$ cat src/rtl/cache_bus_arbiter.sv
// rtl/cache_bus_arbiter.sv - memory-side arbiter serializing icache/dcache requests onto a single-ported RAM
//
// Purpose:
//   Accepts instruction-fetch and data read/write requests, grants one at a
//   time to the RAM, and returns data plus a one-cycle wait-low pulse to the
//   granted requester. Any access that sees RAM ERROR, or that stays
//   outstanding until the cycle counter reaches TIMEOUT, is aborted. An abort
//   returns load data of 0 and sets the sticky bus_err flag.
//
// Ports:
//   CLK, RST                 clock, synchronous active-high reset
//   iREN, iaddr              instruction read request and word address
//   dREN, dWEN, daddr,       data read/write request, address and store value
//   dstore                   (write wins if dREN and dWEN are both high)
//   iwait, iload             instruction wait (low one cycle) and returned word
//   dwait, dload             data wait (low one cycle) and returned word
//   ramREN, ramWEN,          registered RAM command
//   ramaddr, ramstore
//   ramload, ramstate        RAM read data, RAM status (FREE/BUSY/ACCESS/ERROR)
//   bus_err                  sticky abort flag, cleared only by RST
//
// Configuration:
//   ARB_RR_EN  when defined, simultaneous requests are resolved round-robin.
//              When undefined, data always beats instruction.

module cache_bus_arbiter #(
  parameter int TIMEOUT = 255
) (
  input  logic        CLK,
  input  logic        RST,
  input  logic        iREN,
  input  logic [31:0] iaddr,
  input  logic        dREN,
  input  logic        dWEN,
  input  logic [31:0] daddr,
  input  logic [31:0] dstore,
  output logic        iwait,
  output logic        dwait,
  output logic [31:0] iload,
  output logic [31:0] dload,
  output logic        ramREN,
  output logic        ramWEN,
  output logic [31:0] ramaddr,
  output logic [31:0] ramstore,
  input  logic [31:0] ramload,
  input  logic [1:0]  ramstate,
  output logic        bus_err
);

  typedef enum logic [1:0] {IDLE, IACC, DACC} state_t;

  localparam logic [1:0] RAM_ACCESS = 2'd2;
  localparam logic [1:0] RAM_ERROR  = 2'd3;
  localparam logic [7:0] TO_CNT     = TIMEOUT[7:0];

  state_t     state;
  logic [7:0] cnt;
  logic       ram_access;
  logic       abort;
  logic       d_req;
  logic       grant_d;
  logic       grant_i;

  assign ram_access = (ramstate == RAM_ACCESS);
  // A completing ACCESS takes precedence over a timeout in the same cycle.
  assign abort      = !ram_access && ((ramstate == RAM_ERROR) || (cnt == TO_CNT));
  assign d_req      = dREN | dWEN;

`ifdef ARB_RR_EN
  // last_d remembers who was served last; on a tie the other side wins.
  logic last_d;
  assign grant_d = d_req && !(iREN && last_d);
`else
  assign grant_d = d_req;
`endif
  assign grant_i = iREN && !grant_d;

  // Wait/load outputs follow state and ramstate directly. They are held
  // inactive while RST is high so that a reset mid-access never leaks a pulse.
  always_comb begin
    iwait = 1'b1;
    dwait = 1'b1;
    iload = 32'd0;
    dload = 32'd0;
    if (!RST) begin
      case (state)
        IACC: begin
          if (ram_access) begin
            iwait = 1'b0;
            iload = ramload;
          end else if (abort) begin
            iwait = 1'b0;
          end
        end
        DACC: begin
          if (ram_access) begin
            dwait = 1'b0;
            dload = ramload;
          end else if (abort) begin
            dwait = 1'b0;
          end
        end
        default: ;
      endcase
    end
  end

  always_ff @(posedge CLK) begin
    if (RST) begin
      state    <= IDLE;
      cnt      <= 8'd0;
      ramREN   <= 1'b0;
      ramWEN   <= 1'b0;
      ramaddr  <= 32'd0;
      ramstore <= 32'd0;
      bus_err  <= 1'b0;
`ifdef ARB_RR_EN
      last_d   <= 1'b0;
`endif
    end else begin
      case (state)
        IDLE: begin
          cnt <= 8'd0;
          // The RAM command registers double as the latched request.
          if (grant_d) begin
            state    <= DACC;
            ramREN   <= !dWEN;
            ramWEN   <= dWEN;
            ramaddr  <= daddr;
            ramstore <= dstore;
          end else if (grant_i) begin
            state    <= IACC;
            ramREN   <= 1'b1;
            ramWEN   <= 1'b0;
            ramaddr  <= iaddr;
            ramstore <= 32'd0;
          end
        end
        IACC, DACC: begin
          if (ram_access || abort) begin
            state    <= IDLE;
            ramREN   <= 1'b0;
            ramWEN   <= 1'b0;
            ramaddr  <= 32'd0;
            ramstore <= 32'd0;
            if (abort)
              bus_err <= 1'b1;
`ifdef ARB_RR_EN
            last_d <= (state == DACC);
`endif
          end else if (cnt != 8'hFF) begin
            cnt <= cnt + 8'd1;
          end
        end
        default: state <= IDLE;
      endcase
    end
  end

endmodule
$ cat config.mk
export PLATFORM = asap7
export DESIGN_NAME = cache_bus_arbiter
export DESIGN_NICKNAME = d
export VERILOG_FILES = /design/src/rtl/cache_bus_arbiter.sv
export SDC_FILE = /design/constraint.sdc
export NUM_CORES = 1
export LEC_CHECK = 0
export BUFFER_PORTS_ARGS = -buffer_cell BUFx2_ASAP7_75t_R
export CAP_MARGIN = 20
export CORE_ASPECT_RATIO = 1.2
export CORE_UTILIZATION = 35
export CORNER = BC
export CTS_CLUSTER_DIAMETER = 5
export CTS_CLUSTER_SIZE = 12
export DETAILED_ROUTE_END_ITERATION = 10
export GPL_TIMING_DRIVEN = 0
export HOLD_SLACK_MARGIN = 3.0
export PLACE_DENSITY = 0.74
export SKIP_LAST_GASP = 1
export SLEW_MARGIN = 20
export SYNTH_ARGS = -nofsm -noshare
export SYNTH_HDL_FRONTEND = slang
export SYNTH_SLANG_ARGS = --single-unit
$ cat constraint.sdc
# times in ps, capacitances in fF
create_clock -name CLK -period 260 [get_ports CLK]
set_clock_uncertainty 5 [all_clocks]
set_input_delay 26 -clock CLK [delete_from_list [all_inputs] [get_ports CLK]]
set_output_delay 26 -clock CLK [all_outputs]
set_load 2 [all_outputs]
==> results.md, run 1 <==
- Outcome: finished clean
- Sw frac: 0.289
- Crit-path cells: BUFx2 > INVx1 > AND3x2 > BUFx2 > AND3x1 > BUFx2
- Critical path class: register to primary output
- CTS tree: done
- CP Buf/Inv Count: 4
- DP Cell Count: 992
- Achievable Freq: 4.00 GHz
- CP Max Fanout: 10
- I/O pins: 268
- Number of setup buffers added after CTS: 0
- Non-filler cells, final: 1038
- Layout area overhead: 38.2%
- Critical path's largest stage delay: 35 ps
- Wl on M2: 716 um
- Critical Path Source Type: register
- Most frequent cell on the critical path: BUFx2
- Setup crit end kind: primary output
- ANT cells: 0
- Data required time at the worst endpoint: 229 ps
- Crit path DAT: 219 ps
- Critical R2R Capture: ramaddr[22]$_SDFFE_PP0P_
- R2r worst-path depth: 6
- Clock root cell: BUFx4
- Die area: 261 um2
- Pwr Density: 12300 mW/mm2
- Seq pwr share: 0.432
- Internal power: 0.842 mW
- Top FF cell, synth: DFFHQNx1
- Clock sink count: 77
- Worst hold path class: input port to register
- Total GRT Usage: 0.0903
- Clock Power Share: 0.262
- Global placement routability congestion: 0.603
- Most frequent cells after synthesis: INVx1 (80), DFFHQNx1 (77), AND3x1 (71)
- Min Tclk post-route: 250 ps
- H-tree depth: 3
- Yosys cell types: 33
- Synthesized area: 70.0 um2
- M3 WL: 919 um
- Routed WL per cell: 1.94 um
- Wire length on M4: 228 um
- R2R Setup Slk: 43 ps
- Largest net degree at the start of global routing: 12
- Detailed Routing Iterations Pass 1: 4
- DR iter-0 viols: 165
- Finish-stage setup viols: 0
- Sequential fraction of the synthesis area: 0.321
- Slew margin rel.: 0.817
- Pins Over Slew Limit: 0
- Initial Util: 0.354
- Vias in the first global route: 6332
- P_sw: 0.342 mW
- Vias: 6772
- Syn_area_per_cell: 0.114 um2
- Total gr overflow: 0
- Die height: 17.5 um
- Worst-Skew Late Latency: 47 ps
- Worst r2r src: cnt[4]$_SDFFE_PP0P_
- Clk buf depth: 2
- Slew @ Worst Pin: 58.6 ps
- Gate Count Post-Synth: 613
- YS warnings: 1
- Die outline width: 14.9 um
- Share of post-route cells with drive strength above 1: 0.579
- Drt drc: 0
- Static leakage: 62.3 nW
- # rows: 57
- Top cell family by delay on the critical path: buffers and inverters
- Via density: 6.52
- Critical-path top delay cell: DFFHQNx1
- Synth Register Bits: 77
- TritonCTS Buffers: 9
- Hpwl dp: 1590 um
- Nets@finish: 1056
- Final Hold Fails: 0
- First-pass GRT wire length: 3060 um
- Synth top area cells: DFFHQNx1 (32%), AND3x1 (8.9%), AO21x1 (7.8%)
- Synth async-reset ratio: 0
- Clock transition at the registers of the reported paths: 17 ps
- Worst Hold Endpoint: cnt[6]$_SDFFE_PP0P_
- DRT antenna net count: 0
- RSZ-0062 raised after global routing: false
- MaxCap Viol Count: 0
- TNS Setup: 0 ps
- Worst vdd ir: 3.16 mV
- Post-route clock period utilization: 0.961
- Synth Net Count: 748
- Synth top area share: 0.321
- HP Start: RST
- Cell taking the most area after synthesis: DFFHQNx1
- PortBufs: 265
- Combinational share of power: 0.306
- Core region area: 198 um2
- WHS Path Cells: 3
- Most numerous cell in the Yosys netlist: INVx1
- DRT Wirelength: 2010 um
-- worst max-delay path by stage --
stage,slack [ps],cells after the start,endpoint,from
floorplan,59,7,ramaddr[16]$_SDFFE_PP0P_,cnt[3]$_SDFFE_PP0P_
global placement,43,6,ramaddr[22]$_SDFFE_PP0P_,cnt[4]$_SDFFE_PP0P_
detailed placement,44,6,ramaddr[22]$_SDFFE_PP0P_,cnt[4]$_SDFFE_PP0P_
CTS,5,6,dload[17],state[1]$_SDFFE_PP0P_
global route,1,6,iload[11],state[0]$_SDFFE_PP0P_
finish,10,6,dload[17],state[1]$_SDFFE_PP0P_
-- through the flow --
| stage | hold slack (ps) | power, mW | cell area, um2 | utilization | setup WS, ps |
|---|---|---|---|---|---|
| floorplan | 30.3 | 0.765 | 70.0 | - | 58.8 |
| global placement | 31.4 | 0.879 | 92.6 | 0.468 | 42.8 |
| detailed placement | 32.0 | 0.880 | 92.6 | 0.468 | 43.5 |
| CTS | 3.08 | 1.19 | 96.6 | 0.489 | 5.07 |
| global route | 4.69 | 1.22 | 96.7 | 0.489 | 1.15 |
| finish | 6.12 | 1.18 | 96.7 | 0.489 | 10.2 |
-- power by group through the flow --
| stage | Clock [mW] | Sequential [mW] | Combinational (mW) |
|---|---|---|---|
| 5_1_grt | 0.325 | 0.514 | 0.378 |
| 3_5_place_dp | 0 | 0.528 | 0.352 |
| 2_1_floorplan | 0 | 0.527 | 0.238 |
| 6_report | 0.310 | 0.512 | 0.362 |
| 4_1_cts | 0.312 | 0.513 | 0.364 |
| 3_3_place_gp | 0 | 0.528 | 0.351 |
-- final cells by class --
cell class | count | area (um2)
plain buffers | 65 | 5.41
fillers | 1078 | 101
clock buffers | 14 | 1.69
multi-input cells | 391 | 38.6
repair buffers | 297 | 21.7
well taps | 114 | 3.32
inverters | 80 | 3.50
flip-flops and latches | 77 | 22.5
-- logic make-up (layout without fill, tap and decap cells) --
logic type,count (synthesis),in the layout,synth area share
XOR/XNOR,1,1,0.00229
adder cells (fa/ha/maj),2,2,0.00375
flip-flops,77,77,0.321
AND/OR/NAND/NOR,203,203,0.274
buffers and inverters,145,456,0.127
AO/OA/AOI/OAI,185,185,0.272
-- state kept, by name, summed over array words and instances (netlist names) --
signal and flops:
cnt 8, ramREN 1, ramWEN 1, bus_err 1, ramaddr 32, ramstore 32
state 2
-- placed cells by master, fill, tap and decap left out, drive strengths merged, types with 3 or more instances in the layout --
cell,count
BUF,376
AO21,101
INV,80
DFFHQN,77
AND3,71
NOR2,47
OA21,37
OA211,37
AND5,35
AND2,34
OR2,4
OR3,3
AO32,3
-- metal layers --
metal	global-route usage	share of wire	up-vias
M1	-	-	2737
M2	0.187	0.36	3358
M3	0.174	0.46	496
M4	0.0413	0.11	181
M5	0.0412	0.074	0
M6	0	0	0
M7	0	0	-
-- what timing repair did --
action | 4_1_cts | 5_1_grt
endpoints found under the hold margin | 32 | 0
resized for setup | 0 | 2
hold buffers | 32 | 0
endpoints found under the setup margin | 0 | 25
-- worst min-delay path: stages --
cell and delay [ps]:
BUFx2 17, NOR2x1 10, AO21x1 15
Power figures use the tool's default switching activity.
==> inputs of run 2 (changes only) <==
--- a/config.mk
+++ b/config.mk
@@ -5,6 +5,7 @@
 export SDC_FILE = /design/constraint.sdc
 export NUM_CORES = 1
 export LEC_CHECK = 0
+export ABC_AREA = 1
 export BUFFER_PORTS_ARGS = -buffer_cell BUFx2_ASAP7_75t_R
 export CAP_MARGIN = 20
 export CORE_ASPECT_RATIO = 1.2
@@ -13,9 +14,9 @@
 export CTS_CLUSTER_DIAMETER = 5
 export CTS_CLUSTER_SIZE = 12
 export DETAILED_ROUTE_END_ITERATION = 10
-export GPL_TIMING_DRIVEN = 0
+export GPL_TIMING_DRIVEN = 1
 export HOLD_SLACK_MARGIN = 3.0
-export PLACE_DENSITY = 0.74
+export PLACE_DENSITY = 0.73
 export SKIP_LAST_GASP = 1
 export SLEW_MARGIN = 20
 export SYNTH_ARGS = -nofsm -noshare
==> results.md, run 2 <==
- Worst vdd ir: 4.98 mV (+58%)
- Critical Path Source Type: register
- Slew margin rel.: 0.138 (-0.678)
- Top FF cell, synth: DFFHQNx1
- Core region area: 206 um2 (+4.3%)
- Sequential fraction of the synthesis area: 0.304 (-0.0166)
- Finish-stage setup viols: 36 (+36)
- RSZ-0062 raised after global routing: false
- Routed WL per cell: 1.80 um (-7.4%)
- Gate Count Post-Synth: 641 (+4.6%)
- Clock sink count: 77 (unchanged)
- Yosys cell types: 20 (-39%)
- CP Max Fanout: 61 (+51)
- Total GRT Usage: 0.0838 (-0.00643)
- Largest regs: ramaddr x32, ramstore x32, cnt x8
- Initial Util: 0.358 (+0.00387)
- DR iter-0 viols: 143 (-13%)
- Detailed Routing Iterations Pass 1: 3 (-1)
- Placed standard-cell area: 93.3 um2 (+0.76%)
- Outcome: complete, but fails checks
- DRT Wirelength: 1900 um (-5.5%)
- Achievable Freq: 3.39 GHz (-15%)
- Total gr overflow: 0 (unchanged)
- TritonCTS Buffers: 9 (unchanged)
- PortBufs: 267 (+0.75%)
- Synthesized area: 73.8 um2 (+5.5%)
- Vias in the first global route: 6345 (+0.21%)
- Critical R2R Capture: ramstore[2]$_SDFFE_PP0P_
- Commonest non-fill, non-tap cell in the layout: BUFx2
- YS warnings: 1 (unchanged)
- M3 WL: 891 um (-3.0%)
- Hpwl dp: 1380 um (-13%)
- Vias: 6570 (-3.0%)
- Pins Over Slew Limit: 0 (unchanged)
- Final Instance Area: 100 um2 (+3.9%)
- Number of setup buffers added after CTS: 0 (unchanged)
- Highest routed metal layer: M5
- Nets@finish: 1074 (+1.7%)
- I/O pins: 268 (unchanged)
- Cell taking the most area after synthesis: DFFHQNx1
- Synth async-reset ratio: 0 (unchanged)
- Violated checks: setup timing
- Via density: 6.20 (-4.9%)
- R2R Setup Slk: -35 ps (-78 ps)
- Design Power: 1.82 mW (+54%)
- Worst hold path class: input port to register
- WHS: 5.73 ps (-0.391 ps)
- Syn_area_per_cell: 0.115 um2 (+0.85%)
- R2r worst-path depth: 6 (unchanged)
- Non-filler cells, final: 1059 (+2.0%)
- Critical path class: register to register
- Die height: 17.9 um (+2.4%)
- Data required time at the worst endpoint: 297 ps (+68 ps)
- Most numerous cell in the Yosys netlist: AND3x1
- Layout area overhead: 36.1%
- Largest net degree at the start of global routing: 74 (+62)
- DRT antenna net count: 0 (unchanged)
- Clk buf depth: 2 (unchanged)
- DP Cell Count: 978 (-1.4%)
- Pwr Density: 18200 mW/mm2 (+48%)
- Static leakage: 61.5 nW (-1.3%)
- Post-route clock period utilization: 1.13 (+0.173)
- Commonest non-fill, non-tap cells in the layout: BUFx2 (333), AND3x1 (100), INVx1 (83)
- Slew @ Worst Pin: 276 ps (+217 ps)
- Min Tclk post-route: 295 ps (+45.0 ps)
- TNS Setup: -794 ps (-794 ps)
- Clock root cell: BUFx4
- Setup crit end kind: register
- Most frequent cells after synthesis: AND3x1 (101), INVx1 (83), AOI21x1 (77), DFFHQNx1 (77), OAI21x1 (74)
- Wire length on M4: 268 um (+18%)
- Final Hold Fails: 0 (unchanged)
- Die outline width: 15.3 um (+2.3%)
- Synth Register Bits: 77 (unchanged)
- Crit path to: ramstore[2]$_SDFFE_PP0P_
- Wl on M2: 630 um (-12%)
- Die area: 273 um2 (+4.8%)
- Clock transition at the registers of the reported paths: 18 ps (about the same)
- Crit path DAT: 332 ps (+113 ps)
- Synth top area share: 0.304 (-0.0166)
- CTS tree: done
- Drt drc: 0 (unchanged)
- MaxCap Viol Count: 0 (unchanged)
- Worst-Skew Late Latency: 47 ps (about the same)
- Synth top area cells: DFFHQNx1 (30%), AOI21x1 (12%), AND3x1 (12%)
- Final worst slack: -34.8 ps (-45.0 ps)
- H-tree depth: 3 (unchanged)
- ANT cells: 0 (unchanged)
- # rows: 58 (+1.8%)
- Synth Net Count: 776 (+3.7%)
- First-pass GRT wire length: 2990 um (-2.1%)
- Worst r2r src: state[0]$_SDFFE_PP0P_
- Global placement routability congestion: 0.530 (-12%)
- Setup crit start: state[0]$_SDFFE_PP0P_
- Share of post-route cells with drive strength above 1: 0.467 (-0.112)
run 2: worst max-delay path, cell delays in order (launching register included):
cell	delay (ps)
DFFHQNx1	50
AND2x2	31
AND3x2	21
BUFx24	21
BUFx16f	19
OAI21x1	40
AOI21x1	12
run 2: per-stage QoR:
step,utilization,setup WS (ps)
detailed placement,0.452,29.3
global route,0.487,0.556
CTS,0.485,10.1
floorplan,-,57.6
finish,0.487,-34.8
global placement,0.452,32.4
run 2: cells by family (layout without fill, tap and decap cells):
logic type | after synthesis | after routing | synth area share
AO/OA/AOI/OAI | 221 | 221 | 0.335
XOR/XNOR | 1 | 1 | 0.00217
buffers and inverters | 143 | 445 | 0.120
flip-flops | 77 | 77 | 0.304
AND/OR/NAND/NOR | 199 | 199 | 0.239
run 2: worst min-delay path by stage:
stage / startpoint / to / cells past startpoint
6_report: iaddr[30] / ramaddr[30]$_SDFFE_PP0P_ / 4
5_1_grt: iaddr[30] / ramaddr[30]$_SDFFE_PP0P_ / 4
4_1_cts: iaddr[30] / ramaddr[30]$_SDFFE_PP0P_ / 4
3_5_place_dp: ramaddr[0]$_SDFFE_PP0P_ / ramaddr[0]$_SDFFE_PP0P_ / 3
3_3_place_gp: ramaddr[22]$_SDFFE_PP0P_ / ramaddr[22]$_SDFFE_PP0P_ / 3
2_1_floorplan: dWEN / ramWEN$_SDFFE_PP0P_ / 2
run 2: timing repair:
item,CTS,global route
hold buffers,65,0
hold endpoints to repair,66,0
gates resized for setup,0,2
endpoints found under the setup margin,0,6
run 2: area by class of cell:
| cell class | instances | area, um2 |
|---|---|---|
| Clock buffer | 14 | 1.92 |
| Inverter | 83 | 3.63 |
| Fill cell | 1112 | 106 |
| Sequential cell | 77 | 22.5 |
| Timing Repair Buffer | 347 | 26.4 |
| Clock inverter | 1 | 0.102 |
| Multi-Input combinational cell | 421 | 42.5 |
| Tap cell | 116 | 3.38 |
run 2: report_power, final:
group / leakage, nW / total (mW) / switching [mW] / internal, mW
combinational: 47.2 / 0.884 / 0.508 / 0.376
clock: 1.72 / 0.353 / 0.159 / 0.194
sequential: 12.5 / 0.587 / 0.0217 / 0.566
run 2: routing by layer:
| metal | vias to the layer above | track usage |
|---|---|---|
| M7 | - | 0 |
| M6 | 0 | 0 |
| M5 | 0 | 0.0323 |
| M4 | 128 | 0.0432 |
| M3 | 410 | 0.167 |
| M2 | 3329 | 0.169 |
| M1 | 2703 | - |
==> inputs of run 3 (changes only) <==
==> constraint.sdc (replaced) <==
# times in ps, capacitances in fF
create_clock -name CLK -period 330 [get_ports CLK]
set_clock_uncertainty 5 [all_clocks]
set_input_delay 33 -clock CLK [delete_from_list [all_inputs] [get_ports CLK]]
set_output_delay 33 -clock CLK [all_outputs]
set_load 1 [all_outputs]
==> results.md, run 3 (synthesis results as in run 2) <==
- Global placement routability congestion: 0.534 (+0.66%)
- M3 WL: 839 um (-5.8%)
- Outcome: finished clean
- CTS tree: done
- Total GRT Usage: 0.0813 (-0.00256)
- RSZ-0062 raised after global routing: false
- Post-route clock period utilization: 0.840
- Largest regs: ramaddr x32, ramstore x32, cnt x8
- DP Cell Count: 977 (-0.10%)
- Vias: 6411 (-2.4%)
- Worst-Skew Late Latency: 48 ps (about the same)
- Routed WL per cell: 1.80 um (about the same)
- Die height: 17.9 um (unchanged)
- Worst vdd ir: 3.02 mV (-39%)
- Clock root cell: BUFx4
- Sw frac: 0.378 (about the same)
- Clock sink count: 77 (unchanged)
- CTS resizes: 0 (unchanged)
- P_sw: 0.544 mW (-21%)
- Setup crit start: state[0]$_SDFFE_PP0P_
- Data required time at the worst endpoint: 292 ps (-5 ps)
- Layout area overhead: 32.1%
- Design Power: 1.44 mW (-21%)
- Drt drc: 0 (unchanged)
- ANT cells: 0 (unchanged)
- DR iter-0 viols: 61 (-57%)
- Final Instance Area: 97.5 um2 (-2.9%)
- H-tree depth: 3 (unchanged)
- Commonest non-fill, non-tap cells in the layout: BUFx2 (298), AND3x1 (100), INVx1 (83)
- Largest net degree at the start of global routing: 74 (unchanged)
- Via density: 6.26 (+0.92%)
- Filler cells: 1111 (-0.090%)
- PortBufs: 267 (unchanged)
- # rows: 58 (unchanged)
- First-pass GRT wire length: 2890 um (-3.3%)
- Critical path class: register to primary output
- Combinational share of power: 0.459 (-0.026)
- Worst r2r src: state[0]$_SDFFE_PP0P_
- Clk buf depth: 2 (unchanged)
- Initial Util: 0.358 (unchanged)
- Vias in the first global route: 6055 (-4.6%)
- Clock Power Share: 0.220 (+0.027)
- Internal power: 0.896 mW (-21%)
- Die outline width: 15.3 um (unchanged)
- Hpwl dp: 1350 um (-2.1%)
- DRT Wirelength: 1840 um (-3.4%)
- TritonCTS Buffers: 9 (unchanged)
- TNS Setup: 0 ps (+794 ps)
- Finish-stage setup viols: 0 (-100%)
- MaxCap Viol Count: 0 (unchanged)
- Pins Over Slew Limit: 0 (unchanged)
- Slew margin rel.: 0.188 (+0.0497)
- Pwr Density: 14800 mW/mm2 (-19%)
- Detailed Routing Iterations Pass 1: 3 (unchanged)
- Crit path DAT: 239 ps (-93 ps)
- Non-filler cells, final: 1024 (-3.3%)
- Clock transition at the registers of the reported paths: 20 ps (+3 ps)
- Slew @ Worst Pin: 260 ps (-15.9 ps)
- Static leakage: 59.4 nW (-3.4%)
- Wire length on M4: 238 um (-11%)
- Final Hold Fails: 0 (unchanged)
- Min Tclk post-route: 277 ps
- Setup crit end kind: primary output
- Wl on M2: 641 um (+1.7%)
- DRT antenna net count: 0 (unchanged)
- Die area: 273 um2 (unchanged)
- Critical Path Source Type: register
- Worst hold path class: input port to register
- Share of post-route cells with drive strength above 1: 0.446 (-0.0206)
- CP Max Fanout: 22 (-64%)
- I/O pins: 268 (unchanged)
- Core region area: 206 um2 (unchanged)
- HP Start: RST
- Total gr overflow: 0 (unchanged)
- Placed standard-cell area: 92.8 um2 (-0.53%)
- Achievable Freq: 3.61 GHz
- Seq pwr share: 0.320 (-0.002)
- Nets@finish: 1038 (-3.4%)
- Commonest non-fill, non-tap cell in the layout: BUFx2
run 3: changes by cell type in the layout (fill, tap and decap cells not counted), sizes merged:
cell / change
BUF: -38
INV: +3
run 3: final timing paths:
path                         endpoint  slack, ps  cells past startpoint
min reg2reg  ramstore[5]$_SDFFE_PP0P_         38                      3
min              bus_err$_SDFFE_PP0P_          5                      3
max                         iload[24]         53                      5
max reg2reg  ramstore[1]$_SDFFE_PP0P_         62                      5
run 3: repair_timing:
item                       in CTS  in global routing
setup endpoints to repair       0                  0
hold buffers                   30                  1
hold endpoints to repair       31                  1
setup buffers                   0                  0
run 3: layout make-up:
type | instances | area (um2) | share of cell area
multi-input cells | 421 | 42.5 | 0.436
repair buffers | 311 | 23.1 | 0.237
flip-flops and latches | 77 | 22.5 | 0.230
inverters | 83 | 3.63 | 0.0372
well taps | 116 | 3.38 | 0.0347
clock buffers | 12 | 1.91 | 0.0196
clock inverters | 4 | 0.496 | 0.00509
run 3: power by group through the flow:
stage	combinational (mW)	sequential, mW	clock (mW)
after floorplan	0.548	0.476	0
after global placement	0.656	0.476	0
after detailed placement	0.658	0.477	0
after CTS	0.667	0.462	0.321
after global routing	0.696	0.464	0.332
final	0.662	0.462	0.317
run 3: worst max-delay path, stage by stage, from the launching register on:
cell and delay (ps):
DFFHQNx1 50, INVx1 17, AND3x1 45, BUFx3 37, AND3x1 23, BUFx2 14
run 3: metal layers:
metal	track usage	vias up	part of all wire
M4	0.0387	140	0.13
M6	0	0	0
M1	-	2632	-
M5	0.0375	0	0.065
M7	0	-	0
M2	0.165	3239	0.35
M3	0.158	400	0.46
run 3: through the flow:
step	util	setup WS [ps]	hold slack, ps
2_1_floorplan	-	128	33.2
3_3_place_gp	0.450	80.8	38.2
3_5_place_dp	0.450	77.7	38.4
4_1_cts	0.472	49.4	3.09
5_1_grt	0.472	41.0	3.81
6_report	0.472	52.9	4.98
